[src/rtl/fpu_dispatch.sv]
// fpu_dispatch: issue/retire front end for the FP cluster.
// Accepts one op per cycle, issues it to the selected functional unit,
// buffers one result per unit and retires results strictly in issue order
// through a registered output stage.
// Optional feature macro: FPU_DISPATCH_PERF_EN adds perf_issued/perf_stall
// saturating counters.
module fpu_dispatch #(
  parameter  int unsigned WIDTH   = 32,
  parameter  int unsigned N_UNITS = 7,
  parameter  int unsigned DEPTH   = 4,
  localparam int unsigned OPW     = $clog2(N_UNITS + 1),
  localparam int unsigned CW      = $clog2(DEPTH + 1)
) (
  input  logic                       CLK,
  input  logic                       INITIALIZE,
  input  logic                       in_valid,
  output logic                       in_ready,
  input  logic [OPW-1:0]             in_op,
  input  logic [WIDTH-1:0]           in_a,
  input  logic [WIDTH-1:0]           in_b,
  output logic [N_UNITS-1:0]         u_valid,
  input  logic [N_UNITS-1:0]         u_ready,
  output logic [WIDTH-1:0]           u_a,
  output logic [WIDTH-1:0]           u_b,
  input  logic [N_UNITS-1:0]         u_res_valid,
  input  logic [N_UNITS*WIDTH-1:0]   u_res_data,
  output logic [N_UNITS-1:0]         u_res_ready,
  output logic                       out_valid,
  input  logic                       out_ready,
  output logic [WIDTH-1:0]           out_data,
  output logic [OPW-1:0]             out_op,
  output logic                       out_err,
  output logic [CW-1:0]              outstanding
`ifdef FPU_DISPATCH_PERF_EN
  ,
  output logic [31:0]                perf_issued,
  output logic [31:0]                perf_stall
`endif
);

  localparam int unsigned PW = (DEPTH > 1) ? $clog2(DEPTH) : 1;

  typedef struct packed {
    logic           illegal;
    logic [OPW-1:0] op;
  } entry_t;

  // Order FIFO
  entry_t         fifo_mem [DEPTH];
  logic [PW-1:0]  wr_ptr;
  logic [PW-1:0]  rd_ptr;
  logic [CW-1:0]  count;
  logic           fifo_full;
  logic           fifo_empty;

  // Per-unit result buffers and in-flight counters
  logic [N_UNITS-1:0] buf_valid;
  logic [WIDTH-1:0]   buf_data [N_UNITS];
  logic [CW-1:0]      cnt      [N_UNITS];

  logic               op_legal;
  logic               unit_rdy;
  logic               accept;
  logic [N_UNITS-1:0] inc;
  logic [N_UNITS-1:0] capture;
  logic [N_UNITS-1:0] retire_hit;
  entry_t             head;
  logic               head_rdy;
  logic [WIDTH-1:0]   head_data;
  logic               retire;

  assign fifo_full   = (count == CW'(DEPTH));
  assign fifo_empty  = (count == '0);
  assign u_a         = in_a;
  assign u_b         = in_b;
  assign u_res_ready = ~buf_valid;
  assign accept      = in_valid && in_ready;
  assign outstanding = count + CW'(out_valid);

  // Issue decode: one-hot strobe and acceptance for the selected unit
  always_comb begin
    op_legal = (in_op < OPW'(N_UNITS));
    unit_rdy = 1'b0;
    u_valid  = '0;
    inc      = '0;
    for (int k = 0; k < N_UNITS; k++) begin
      if (in_op == OPW'(k)) begin
        unit_rdy   = u_ready[k];
        u_valid[k] = in_valid && !fifo_full;
      end
    end
    in_ready = !fifo_full && (unit_rdy || !op_legal);
    for (int k = 0; k < N_UNITS; k++) begin
      inc[k] = u_valid[k] && in_ready;
    end
  end

  // Result capture: only results some issued op is waiting for are kept
  always_comb begin
    capture = '0;
    for (int k = 0; k < N_UNITS; k++) begin
      capture[k] = u_res_valid[k] && !buf_valid[k] && (cnt[k] != '0);
    end
  end

  // Head-of-order readiness and retire decision
  always_comb begin
    head       = fifo_mem[rd_ptr];
    head_rdy   = head.illegal;
    head_data  = '0;
    retire_hit = '0;
    for (int k = 0; k < N_UNITS; k++) begin
      if (!head.illegal && head.op == OPW'(k)) begin
        head_rdy  = buf_valid[k];
        head_data = buf_data[k];
      end
    end
    retire = !fifo_empty && head_rdy && (!out_valid || out_ready);
    for (int k = 0; k < N_UNITS; k++) begin
      retire_hit[k] = retire && !head.illegal && (head.op == OPW'(k));
    end
  end

  // Order FIFO storage (no reset needed; guarded by count)
  always_ff @(posedge CLK) begin
    if (accept) begin
      fifo_mem[wr_ptr] <= '{illegal: !op_legal, op: in_op};
    end
  end

  // Order FIFO pointers and occupancy
  always_ff @(posedge CLK or posedge INITIALIZE) begin
    if (INITIALIZE) begin
      wr_ptr <= '0;
      rd_ptr <= '0;
      count  <= '0;
    end else begin
      if (accept) wr_ptr <= wr_ptr + PW'(1);
      if (retire) rd_ptr <= rd_ptr + PW'(1);
      count <= count + CW'(accept) - CW'(retire);
    end
  end

  // Per-unit result buffers and in-flight counters
  always_ff @(posedge CLK or posedge INITIALIZE) begin
    if (INITIALIZE) begin
      buf_valid <= '0;
      for (int k = 0; k < N_UNITS; k++) begin
        buf_data[k] <= '0;
        cnt[k]      <= '0;
      end
    end else begin
      for (int k = 0; k < N_UNITS; k++) begin
        if (capture[k]) begin
          buf_valid[k] <= 1'b1;
          buf_data[k]  <= u_res_data[k*WIDTH +: WIDTH];
        end else if (retire_hit[k]) begin
          buf_valid[k] <= 1'b0;
        end
        cnt[k] <= cnt[k] + CW'(inc[k]) - CW'(capture[k]);
      end
    end
  end

  // Registered output stage; holds while stalled
  always_ff @(posedge CLK or posedge INITIALIZE) begin
    if (INITIALIZE) begin
      out_valid <= 1'b0;
      out_data  <= '0;
      out_op    <= '0;
      out_err   <= 1'b0;
    end else if (retire) begin
      out_valid <= 1'b1;
      out_data  <= head.illegal ? '0 : head_data;
      out_op    <= head.op;
      out_err   <= head.illegal;
    end else if (out_ready) begin
      out_valid <= 1'b0;
    end
  end

`ifdef FPU_DISPATCH_PERF_EN
  // Saturating accepted-op and stall-cycle counters
  always_ff @(posedge CLK or posedge INITIALIZE) begin
    if (INITIALIZE) begin
      perf_issued <= '0;
      perf_stall  <= '0;
    end else begin
      if (accept && (perf_issued != '1)) perf_issued <= perf_issued + 32'd1;
      if (in_valid && !in_ready && (perf_stall != '1)) perf_stall <= perf_stall + 32'd1;
    end
  end
`endif

endmodule

[config.mk]
export PLATFORM = ihp-sg13g2
export DESIGN_NAME = fpu_dispatch
export DESIGN_NICKNAME = d
export VERILOG_FILES = /design/src/rtl/fpu_dispatch.sv
export SDC_FILE = /design/constraint.sdc
export NUM_CORES = 1
export LEC_CHECK = 0
export BUFFER_PORTS_ARGS = -buffer_cell sg13g2_buf_4
export CAP_MARGIN = 15
export CORE_MARGIN = 18
export CORE_UTILIZATION = 54
export DETAILED_ROUTE_END_ITERATION = 8
export GPL_TIMING_DRIVEN = 0
export HOLD_SLACK_MARGIN = 0.08
export PLACE_DENSITY = 0.83
export SLEW_MARGIN = 20
export SYNTH_ARGS = -nofsm -noshare
export SYNTH_HDL_FRONTEND = slang
export SYNTH_SLANG_ARGS = --single-unit
[constraint.sdc]
create_clock -name CLK -period 7.7 [get_ports CLK]
set_input_delay 0.77 -clock CLK [delete_from_list [all_inputs] [get_ports CLK]]
set_output_delay 0.77 -clock CLK [all_outputs]
set_load 0.05 [all_outputs]
* Yosys cells after proc, flatten, opt, wreduce, memory -nomap -nowiden
Memories as Yosys holds them, arrays and structs flattened. Index checks and enable logic that the tools add are counted.
Word-level totals: bits in registers 296, RAM bits 16, input port bits 309, output and inout port bits 119, word-level logic and storage cells 183, memories 1
Cells by class: add/subtract/negate cells 19, magnitude comparators 1, eq/ne operators 13, mux-type cells 47, bitwise operators 1, reductions and logical operators 73
Memory list:
- fifo_mem | depth 4, bits a word 4, rd ports 1, clocked after memory_dff 0, wr ports 1, line 49 | entry_t fifo_mem [DEPTH];
Operators with widths (number):
- 32-bit two-way mux | 8
- 1-bit logical AND | 41
- 1-bit two-way mux | 39
- 3-bit by 1-bit adder with 3-bit output | 9
- 3-bit by 1-bit subtractor with 3-bit output | 8
- 3-bit == test, second input constant | 7
- 3-bit nonzero test | 7
- 2-bit nonzero test | 8
- 3-bit by 2-bit == test with 1-bit output, second input constant | 4
- 1-bit logical NOT | 12
- 3-bit logical NOT | 3
- 7-bit NOT | 1
- 3-bit by 1-bit == test with 1-bit output, second input constant | 2
- 2-bit by 1-bit adder with 2-bit output, second input constant | 2
- 3-bit < comparator, second input constant | 1
- 1-bit logical OR | 2

* Logic depth before layout (Yosys ltp)
Gate-level depths: netlist of the first run. An unclocked memory read counts as a cell.
depth after elaboration 16, mapped depth 13, mapped depth without buffers 7

* Least setup slack after synthesis of the first run
No wires, ideal clock.
path kind in2out, start in in_op[2], end out u_valid[0], data arrival time 1.788 ns, data required time 6.930 ns, path slack 5.142 ns, cell stages on the path 5, path buffers 2, cell sequence buf_8 > buf_1 > inv_1 > nand3_1 > nor3_1
Between the ends: cells in the longest elaborated chain, start to end 2
Ends and longest elaborated chain:
- start: declaration | line 18 | input logic [OPW-1:0] in_op,
- 3-bit logical NOT | line 87 | if (in_op == OPW'(k)) begin
- 1-bit two-way mux | line 87
- end: declaration | line 21 | output logic [N_UNITS-1:0] u_valid,
Every way passes these cells.

* Final worst setup path of the first run
start reg rd_ptr[0], end reg out_data[17]
Between the ends: cells in the longest elaborated chain, start to end 12, elaborated cells between the ends (all ways) 33, classes of those cells 6 x eq/ne; 15 x mux; 11 x reduce/logical; 1 x memory
Ends and longest elaborated chain:
- start: declaration | line 51 | logic [PW-1:0] rd_ptr;
- start signal: assignment | line 139 | if (retire) rd_ptr <= rd_ptr + PW'(1);
- memory 4 x 4 bit *
- 3-bit logical NOT or 1-bit logical NOT (tied branches) | line 113 | if (!head.illegal && head.op == OPW'(k)) begin
- 1-bit logical AND | line 113
- 1-bit two-way mux (7 in a row) | line 113
- 1-bit logical AND (2 in a row) | line 118 | retire = !fifo_empty && head_rdy && (!out_valid || out_ready);
- end signal: assignment | line 174 | out_data <= head.illegal ? '0 : head_data;
- end: declaration | line 30 | output logic [WIDTH-1:0] out_data,
Mark *: on every way between the ends. The rest lies on a longest branch, timed or not. A chain may end at the register's enable or synchronous reset.

==> results of run 1 <==
-- metrics by stage --
step	TNS [ns]	setup WS, ns	cell area (um2)	hold slack (ns)	utilization
after floorplan	0	1.73	26900	0.261	-
after global placement	-41.04	-0.231	32100	0.271	0.659
after detailed placement	0	5.03	32900	0.274	0.676
after CTS	0	5.03	35000	0.281	0.718
after global routing	0	4.85	35000	0.295	0.718
final	0	4.96	35000	0.278	0.718
-- kinds of logic after synthesis --
logic type	after synthesis
multiplexers	322
flip-flops	312
AND/OR/NAND/NOR	212
buffers and inverters	173
AO/OA/AOI/OAI	123
XOR/XNOR	32
other	1
-- registers in the layout, indices dropped and copies added (netlist names) --
name and cells:
fifo_mem 16, count 3, buf_valid 7, buf_data 224, cnt 21, out_valid 1, out_err 1, out_op 3
wr_ptr 2, out_data 32, rd_ptr 2
-- layout make-up --
| cell class | instances | area [um2] | share of cell area |
|---|---|---|---|
| inverters | 27 | 147 | 0.00420 |
| multi-input cells | 689 | 9810 | 0.280 |
| plain buffers | 146 | 1520 | 0.0435 |
| flip-flops and latches | 312 | 15300 | 0.437 |
| repair buffers | 474 | 6060 | 0.173 |
| tie cells | 16 | 116 | 0.00332 |
| clock buffers | 49 | 2030 | 0.0580 |
-- metal layers --
metal	routed length [um]	track usage	vias up
Metal1	-	-	5459
Metal2	38200	0.359	5640
Metal3	34500	0.237	445
Metal4	4420	0.00879	11
Metal5	156	0	-
-- critical path, cell delays in order (launching register included) --
cell and delay, ns:
dfrbpq_1 0.20, buf_16 0.09, mux4_1 0.20, buf_4 0.12, buf_8 0.09, buf_1 0.26, and2_1 0.27, nor2b_2 0.17
buf_4 0.12, buf_1 0.32, buf_8 0.17, buf_1 0.28, nand2_1 0.13, nand3_1 0.07, mux2_1 0.11
-- power by group --
group,switching [mW],internal (mW)
Combinational,1.74,1.68
Sequential,0.321,3.35
Clock,0.474,0.838
-- placed cells by master, fill, tap and decap left out, drive strengths merged --
cell    synthesis  final
and2           25     25
a21o            7      7
mux4           10     10
nor2b          13     13
tiehi           1     16
buf           146    669
nand4           8      8
nand2b         11     11
inv            27     27
nand3b          8      8
o21ai          28     28
nand3          31     31
mux2          312    312
nor4            4      4
a221oi         10     10
a21oi          10     10
xor2            2      2
and3            1      1
and4            1      1
a22oi          68     68
or2            14     14
nand2          43     43
xnor2          30     30
dfrbpq        312    312
nor3           29     29
nor2           24     24
-- worst max-delay path by stage --
stage	start	to	slack (ns)
after floorplan	INITIALIZE	buf_data[0]	1.73
after global placement	INITIALIZE	out_data[27]	-0.23
after detailed placement	rd_ptr[0]	out_data[17]	5.03
after CTS	rd_ptr[0]	out_data[17]	5.03
after global routing	rd_ptr[0]	out_data[17]	4.85
final	rd_ptr[0]	out_data[17]	4.96
==> results.py, run 1 <==
metrics = {
    "cells_and_area": {
        "antenna_cells": 0,
        "layout-drive-gt1-share": 0.275,
        "synthToLayoutAreaGrowth_pct": 30.6,
        "layout.nets": 2023,
        "final_cells": 1713,
        "nFillCells": 1954,
    },
    "die": {
        "die_area_um2": 66900,
        "die_width_um": 259,
        "rows": 58,
        "ioPinCount": 428,
        "die_h_um": 259,
        "taps": 0,
        "start_util": 0.549,
        "coreArea_um2": 48700,
    },
    "critical_path": {
        "regToRegEndpoint": "out_data[17]",
        "cp-start-kind": "flip-flop",
        "cp.required_ns": 7.89,
        "cp-end-kind": "flip-flop",
        "reg2reg_from": "rd_ptr[0]",
        "critical_path_class": "reg -> reg",
        "arrival_ns": 2.93,
        "rr_worst_depth": 14,
        "rrSetupSlack_ns": 4.96,
        "worst-path-max-fanout": 8,
    },
    "outcome": {
        "outcome": "complete, no violations",
    },
    "drt": {
        "viasPerCell": 6.75,
        "drt.antenna.violating_nets": 0,
        "drtIter0Drc": 931,
        "vias": 11600,
        "routed_wl_um": 77300,
        "wl_per_cell_um": 45.1,
        "dr.pass1.iters": 5,
        "drc_errors": 0,
    },
    "clock_network": {
        "hold_buffers": 0,
        "cts_tree": "built",
        "numCtsBuffers": 48,
        "cts_max_level": 3,
        "root_buffer": "buf_8",
        "clock_latency_ns": 0.31,
        "clockBufferDepth": 3,
        "cts_sinks": 312,
        "cts_setup_buffers": 0,
        "cts.repair.resized": 0,
        "clkTransAtPathRegs_ns": 0.03,
    },
    "timing": {
        "drv_fanout": 0,
        "hold_viol_final": 0,
        "tightest_slew_ns": 0.606,
        "max_freq_mhz": 366,
        "finClkSkew_ns": 0.00901,
        "setup_viol": 0,
        "slew_headroom": 0.758,
        "drv_slew": 0,
        "fin_crit_ns": 2.74,
        "post-route-period-util": 0.355,
        "grt_setup_unrepaired": "no",
    },
    "grt": {
        "overflow": 0,
        "grt_usage": 0.148,
        "antenna_found_initial": 0,
        "grt_pass1_wl_um": 107000,
        "grt_max_degree": 9,
        "grt_pass1_vias": 12000,
    },
    "min_path": {
        "holdPathStages": 1,
        "worstHoldPathType": "reg -> reg",
        "min_to": "cnt[14]",
        "min-delay-start": "cnt[14]",
    },
    "synth": {
        "yosysUniqueCellTypes": 37,
        "synth_xor_area_frac": 0.0174,
        "synth_comb_area_leader": "multiplexers",
        "synth_compound_area_frac": 0.0494,
        "yosys.area.top_type_share": 0.571,
        "avgSynthCellArea_um2": 22.8,
        "ys.flop_type": "dfrbpq_1",
        "synth_seq_cells": 312,
        "synthSimpleGateAreaFrac": 0.0738,
        "synth_mux_area_frac": 0.226,
        "ys_seq_area_frac": 0.571,
        "synth_common_cells": "dfrbpq_1 (312), mux2_1 (312), buf_1 (105)",
        "synth-warning-count": 1,
        "synthCells": 1175,
        "yosys-top-cells-area": "dfrbpq_1 (57%), mux2_1 (21%), buf_1 (2.8%)",
        "synth_top_area_cell": "dfrbpq_1",
        "syn-cell-area_um2": 26800,
    },
    "power_and_ir_drop": {
        "p_leak_nw": 1200,
        "powerDensity_nw_per_um2": 240,
        "finalPower_mw": 8.41,
        "ir_drop_v": 0.00544,
    },
    "job": {
        "max-cap-violations": 0,
    },
    "place": {
        "io_buffers": 361,
        "globalplace.congestion": 0.597,
        "dp.cells": 1664,
        "dp_hpwl_um": 63000,
    },
}
(Power assumes the default switching activity.)
==> run 2, diff against run 1 <==
--- a/config.mk
+++ b/config.mk
@@ -8,11 +8,11 @@
 export BUFFER_PORTS_ARGS = -buffer_cell sg13g2_buf_4
 export CAP_MARGIN = 15
 export CORE_MARGIN = 18
-export CORE_UTILIZATION = 54
+export CORE_UTILIZATION = 48
 export DETAILED_ROUTE_END_ITERATION = 8
 export GPL_TIMING_DRIVEN = 0
 export HOLD_SLACK_MARGIN = 0.08
-export PLACE_DENSITY = 0.83
+export PLACE_DENSITY = 0.78
 export SLEW_MARGIN = 20
 export SYNTH_ARGS = -nofsm -noshare
 export SYNTH_HDL_FRONTEND = slang
==> constraint.sdc (replaced) <==
create_clock -name CLK -period 2.5 [get_ports CLK]
set_input_delay 0.25 -clock CLK [delete_from_list [all_inputs] [get_ports CLK]]
set_output_delay 0.25 -clock CLK [all_outputs]
set_load 0.05 [all_outputs]
==> results.py, run 2 (synthesis gave the netlist of run 1 again) <==
metrics = {
    "critical_path": {
        "critPathMaxStageDelay_ns": 0.27,
        "arrival_ns": 2.58,
        "cp-end-kind": "flip-flop",
        "cpLargestDelayFamily": "buffers and inverters",
        "slowest_stage": "buf_1",
        "cpMostUsedCell": "buf_8",
        "worst-path-max-fanout": 8,
        "path_cells": "buf_16 -> mux4_1 -> buf_8 -> buf_1 -> nor2b_1 -> buf_4 -> a21oi_2 -> nand3_1 -> buf_8 -> buf_1 -> nand2_2 -> buf_8 -> buf_8 -> buf_1 -> nand2_1 -> o21ai_1",
        "cp-start-kind": "flip-flop",
        "cp.required_ns": 2.67,
        "critical_path_class": "reg -> reg",
        "crit_buf_inv": 9,
    },
    "timing": {
        "fin_ws_ns": 0.0970,
        "hold_viol_final": 0,
        "max_freq_mhz": 416,
        "tightest_slew_ns": 0.605,
        "finClkSkew_ns": 0.0116,
        "fin_crit_ns": 2.40,
        "drv_fanout": 0,
        "drv_slew": 0,
        "setup_viol": 0,
        "grt_setup_unrepaired": "no",
        "fin_tns_setup_ns": 0,
        "slew_headroom": 0.759,
        "post-route-period-util": 0.961,
    },
    "power_and_ir_drop": {
        "netSwitchingFraction": 0.303,
        "combinationalPowerShare": 0.411,
        "seqPwrFrac": 0.434,
        "p_leak_nw": 1590,
        "internal_power_mw": 18.1,
        "powerDensity_nw_per_um2": 742,
        "ir_drop_v": 0.0173,
        "p_clk_frac": 0.156,
        "switchingPower_mw": 7.87,
    },
    "drt": {
        "drc_errors": 0,
        "routed_wl_um": 77700,
        "vias": 11400,
        "dr.pass1.iters": 4,
        "wl_per_cell_um": 45.4,
        "drtIter0Drc": 694,
        "drt.antenna.violating_nets": 0,
        "viasPerCell": 6.68,
    },
    "grt": {
        "grt_usage": 0.134,
        "antenna_found_initial": 0,
        "grt_pass1_vias": 12000,
        "grt_pass1_wl_um": 107000,
        "overflow": 0,
        "grt_max_degree": 9,
    },
    "die": {
        "die_width_um": 272,
        "start_util": 0.485,
        "die_h_um": 272,
        "coreArea_um2": 55200,
        "taps": 0,
        "rows": 62,
        "ioPinCount": 428,
        "die_area_um2": 74100,
    },
    "place": {
        "dp_slack_ns": -0.202,
        "dp_hpwl_um": 63400,
        "io_buffers": 361,
        "dp.cells": 1664,
        "globalplace.congestion": 0.587,
    },
    "min_path": {
        "worstHoldPathType": "in -> reg",
    },
    "cells_and_area": {
        "top_regs": "buf_data: 224 flops, out_data: 32 flops, cnt: 21 flops",
        "largest-register": "buf_data",
        "layout-drive-gt1-share": 0.281,
        "antenna_cells": 0,
        "final_cell_mix": "buf_4 (371), mux2_1 (312), dfrbpq_1 (312)",
        "final_cells": 1713,
        "largest_reg_flops": 224,
        "layout.nets": 2023,
        "synthToLayoutAreaGrowth_pct": 30.7,
        "layout_commonest_cell": "buf_4",
    },
    "job": {
        "max-cap-violations": 0,
    },
    "clock_network": {
        "cts_max_level": 3,
        "clock_latency_ns": 0.31,
        "cts_setup_buffers": 0,
        "numCtsBuffers": 48,
        "cts_tree": "built",
        "clockBufferDepth": 3,
        "hold_buffers": 0,
        "cts_sinks": 312,
        "clkTransAtPathRegs_ns": 0.03,
        "root_buffer": "buf_8",
    },
    "outcome": {
        "outcome": "complete, no violations",
    },
}
[run 2: cell type report]
type	count	area, um2
Sequential cell	312	15300
Buffer	146	1520
Tie cell	16	116
Fill cell	2522	20200
Multi-Input combinational cell	689	9810
Clock buffer	49	2030
Timing Repair Buffer	474	6080
Inverter	27	152
[run 2: per-layer routing]
metal   GRT usage  part of all wire  vias to the layer above  wire length [um]
Metal5          0           0.00015                        -                12
Metal4    0.00517             0.039                        4              3060
Metal3      0.221              0.46                      335             35900
Metal2      0.318              0.50                     5646             38700
Metal1          -                 -                     5451                 -
[run 2: power groups by stage]
stage	Sequential [mW]	Clock, mW	Combinational [mW]
after floorplan	11.4	0	6.63
after global placement	11.2	0	9.75
after detailed placement	11.3	0	10.5
after CTS	11.2	4.03	10.5
after global routing	11.4	4.20	11.3
final	11.3	4.05	10.7
[run 2: timing repair]
action | in CTS | in global routing
resized for setup | 4 | 6
gates cloned | 0 | 0
endpoints found under the setup margin | 10 | 17
[run 2: worst paths after layout]
check / startpoint / endpoint / slack (ns) / cells past startpoint
setup / recovery: rd_ptr[0] / out_op[1] / 0.1 / 16
hold / removal: u_res_data[190] / buf_data[62] / 0.13 / 2
setup reg to reg: rd_ptr[0] / out_op[1] / 0.1 / 16
hold reg to reg: cnt[11] / cnt[11] / 0.28 / 1
min in group asynchronous: INITIALIZE / cnt[18] / 0.44 / 3
max in group asynchronous: INITIALIZE / buf_data[108] / 1.35 / 6
[run 2: stage by stage]
stage          utilization  power, mW  hold slack [ns]  area, um2
6_report             0.633       26.0            0.127      35000
5_1_grt              0.633       26.9           0.0829      35000
4_1_cts              0.633       25.8            0.101      35000
3_5_place_dp         0.596       21.7            0.278      32900
3_3_place_gp         0.582       21.0            0.270      32100
2_1_floorplan            -       18.0            0.261      26900
==> run 3, diff against run 2 <==
==> constraint.sdc (replaced) <==
create_clock -name CLK -period 2.2 [get_ports CLK]
set_input_delay 0.22 -clock CLK [delete_from_list [all_inputs] [get_ports CLK]]
set_output_delay 0.22 -clock CLK [all_outputs]
set_load 0.05 [all_outputs]
==> results.py, run 3 (synthesis gave the netlist of run 1 again) <==
metrics = {
    "outcome": {
        "outcome": "complete, no violations",
    },
    "place": {
        "io_buffers": 361,
        "dp_slack_ns": -0.502,
        "globalplace.congestion": 0.587,
        "dp_hpwl_um": 63400,
    },
    "job": {
        "max-cap-violations": 0,
    },
    "die": {
        "coreArea_um2": 55200,
        "start_util": 0.485,
        "die_width_um": 272,
        "taps": 0,
        "rows": 62,
        "ioPinCount": 428,
        "die_h_um": 272,
        "die_area_um2": 74100,
    },
    "cells_and_area": {
        "synthToLayoutAreaGrowth_pct": 39.1,
        "layout.nets": 2157,
        "layout-drive-gt1-share": 0.267,
        "top_regs": "buf_data: 224 flops, out_data: 32 flops, cnt: 21 flops",
        "nFillCells": 2310,
        "layout_commonest_cell": "buf_4",
        "final_cell_mix": "buf_4 (383), mux2_1 (312), dfrbpq_1 (312)",
        "largest-register": "buf_data",
        "antenna_cells": 0,
        "largest_reg_flops": 224,
    },
    "power_and_ir_drop": {
        "p_clk_frac": 0.154,
        "combinationalPowerShare": 0.419,
        "switchingPower_mw": 9.11,
        "ir_drop_v": 0.0198,
        "netSwitchingFraction": 0.304,
        "powerDensity_nw_per_um2": 806,
        "internal_power_mw": 20.9,
        "seqPwrFrac": 0.427,
        "p_leak_nw": 1520,
    },
    "clock_network": {
        "clockBufferDepth": 3,
        "clock_latency_ns": 0.32,
        "root_buffer": "buf_8",
        "clkTransAtPathRegs_ns": 0.03,
        "cts_sinks": 312,
        "numCtsBuffers": 48,
        "cts_tree": "built",
        "cts_max_level": 3,
    },
    "critical_path": {
        "critPathMaxStageDelay_ns": 0.25,
        "rr_worst_depth": 15,
        "critical_path_class": "reg -> reg",
        "cp-end-kind": "flip-flop",
        "path_cells": "buf_16 -> mux4_1 -> buf_8 -> buf_2 -> nor2b_1 -> buf_4 -> a21oi_2 -> nand3_1 -> buf_8 -> buf_2 -> nand2_2 -> buf_8 -> buf_16 -> buf_4 -> mux2_1",
        "slowest_stage": "mux4_1",
        "cp.required_ns": 2.39,
        "startpoint": "rd_ptr[0]",
        "cp-start-kind": "flip-flop",
        "reg2reg_from": "rd_ptr[0]",
        "cpMostUsedCell": "buf_8",
        "arrival_ns": 2.33,
        "worst-path-max-fanout": 8,
    },
    "drt": {
        "drt.antenna.violating_nets": 0,
        "vias": 12100,
        "viasPerCell": 6.53,
        "routed_wl_um": 81500,
        "drtIter0Drc": 824,
        "wl_per_cell_um": 44.1,
        "dr.pass1.iters": 5,
        "drc_errors": 0,
    },
    "grt": {
        "overflow": 0,
        "antenna_found_initial": 0,
        "grt_pass1_vias": 12200,
        "grt_max_degree": 9,
        "grt_usage": 0.135,
        "grt_pass1_wl_um": 108000,
    },
    "timing": {
        "max_freq_mhz": 467,
        "tightest_slew_ns": 0.621,
        "finClkSkew_ns": 0.0136,
        "post-route-period-util": 0.973,
        "drv_slew": 0,
        "slew_headroom": 0.752,
        "hold_ws_ns": 0.101,
        "fin_ws_ns": 0.0595,
        "fin_crit_ns": 2.14,
        "drv_fanout": 0,
        "setup_viol": 0,
        "hold_viol_final": 0,
    },
    "min_path": {
        "worstHoldPathType": "in -> reg",
        "holdPathStages": 2,
        "min-delay-start": "u_res_data[223]",
    },
}
-- run 3: changes by cell type in the layout (fill, tap and decap cells not counted), sizes merged --
cell / previous run / this run
buf: 669 / 675
dlygate4sd3: 0 / 128
-- run 3: layout make-up --
cell class,instances,area [um2],share of cell area
multi-input combinational,689,9810,0.264
buffer,146,1520,0.0409
sequential,312,15300,0.411
clock buffer,49,2030,0.0544
tie,16,116,0.00312
inverter,27,152,0.00409
timing repair buffer,608,8310,0.223
-- run 3: final timing paths --
check | endpoint | slack, ns
min | buf_data[31] | 0.10
max in group asynchronous | buf_data[108] | 1.07
min in group asynchronous | cnt[18] | 0.42
max reg2reg | out_data[22] | 0.06
min reg2reg | cnt[11] | 0.28
max | out_data[22] | 0.06
-- run 3: repair_timing --
action,CTS,global route
pin swaps,2,3
hold buffers,35,93
setup buffers,3,3
resized for setup,23,9
endpoints found under the setup margin,39,37
cloned,0,0
hold endpoints to repair,35,93
-- run 3: through the flow --
| step | total power, mW | setup TNS [ns] | utilization | instances | cell area, um2 |
|---|---|---|---|---|---|
| global route | 31.0 | -0.00571 | 0.674 | 1847 | 37200 |
| detailed placement | 24.7 | -9.15 | 0.596 | 1664 | 32900 |
| CTS | 29.5 | 0 | 0.645 | 1751 | 35600 |
| floorplan | 20.5 | 0 | - | 1190 | 26900 |
| global placement | 23.9 | -34.40 | 0.582 | 1551 | 32100 |
| finish | 30.0 | 0 | 0.674 | 1847 | 37200 |
-- run 3: per-layer routing --
layer	wire length (um)	up-vias	global-route usage
Metal5	48	-	0
Metal4	3670	7	0.00721
Metal3	36400	404	0.222
Metal2	41300	5932	0.320
Metal1	-	5725	-
-- run 3: power groups by stage --
stage,logic (mW),registers (mW),clock network (mW)
2_1_floorplan,7.53,13.0,0
3_3_place_gp,11.1,12.8,0
3_5_place_dp,11.9,12.8,0
4_1_cts,12.2,12.8,4.58
5_1_grt,13.2,13.0,4.79
6_report,12.6,12.8,4.61
-- run 3: critical path, delay by kind of cell (launching register included) --
kind                   cells  cell delay (ns)
buffers and inverters      9             1.04
muxes                      2             0.43
and+or+nand+nor            3             0.27
DFF                        1             0.21
AOI/OAI and AO/OA          1             0.07
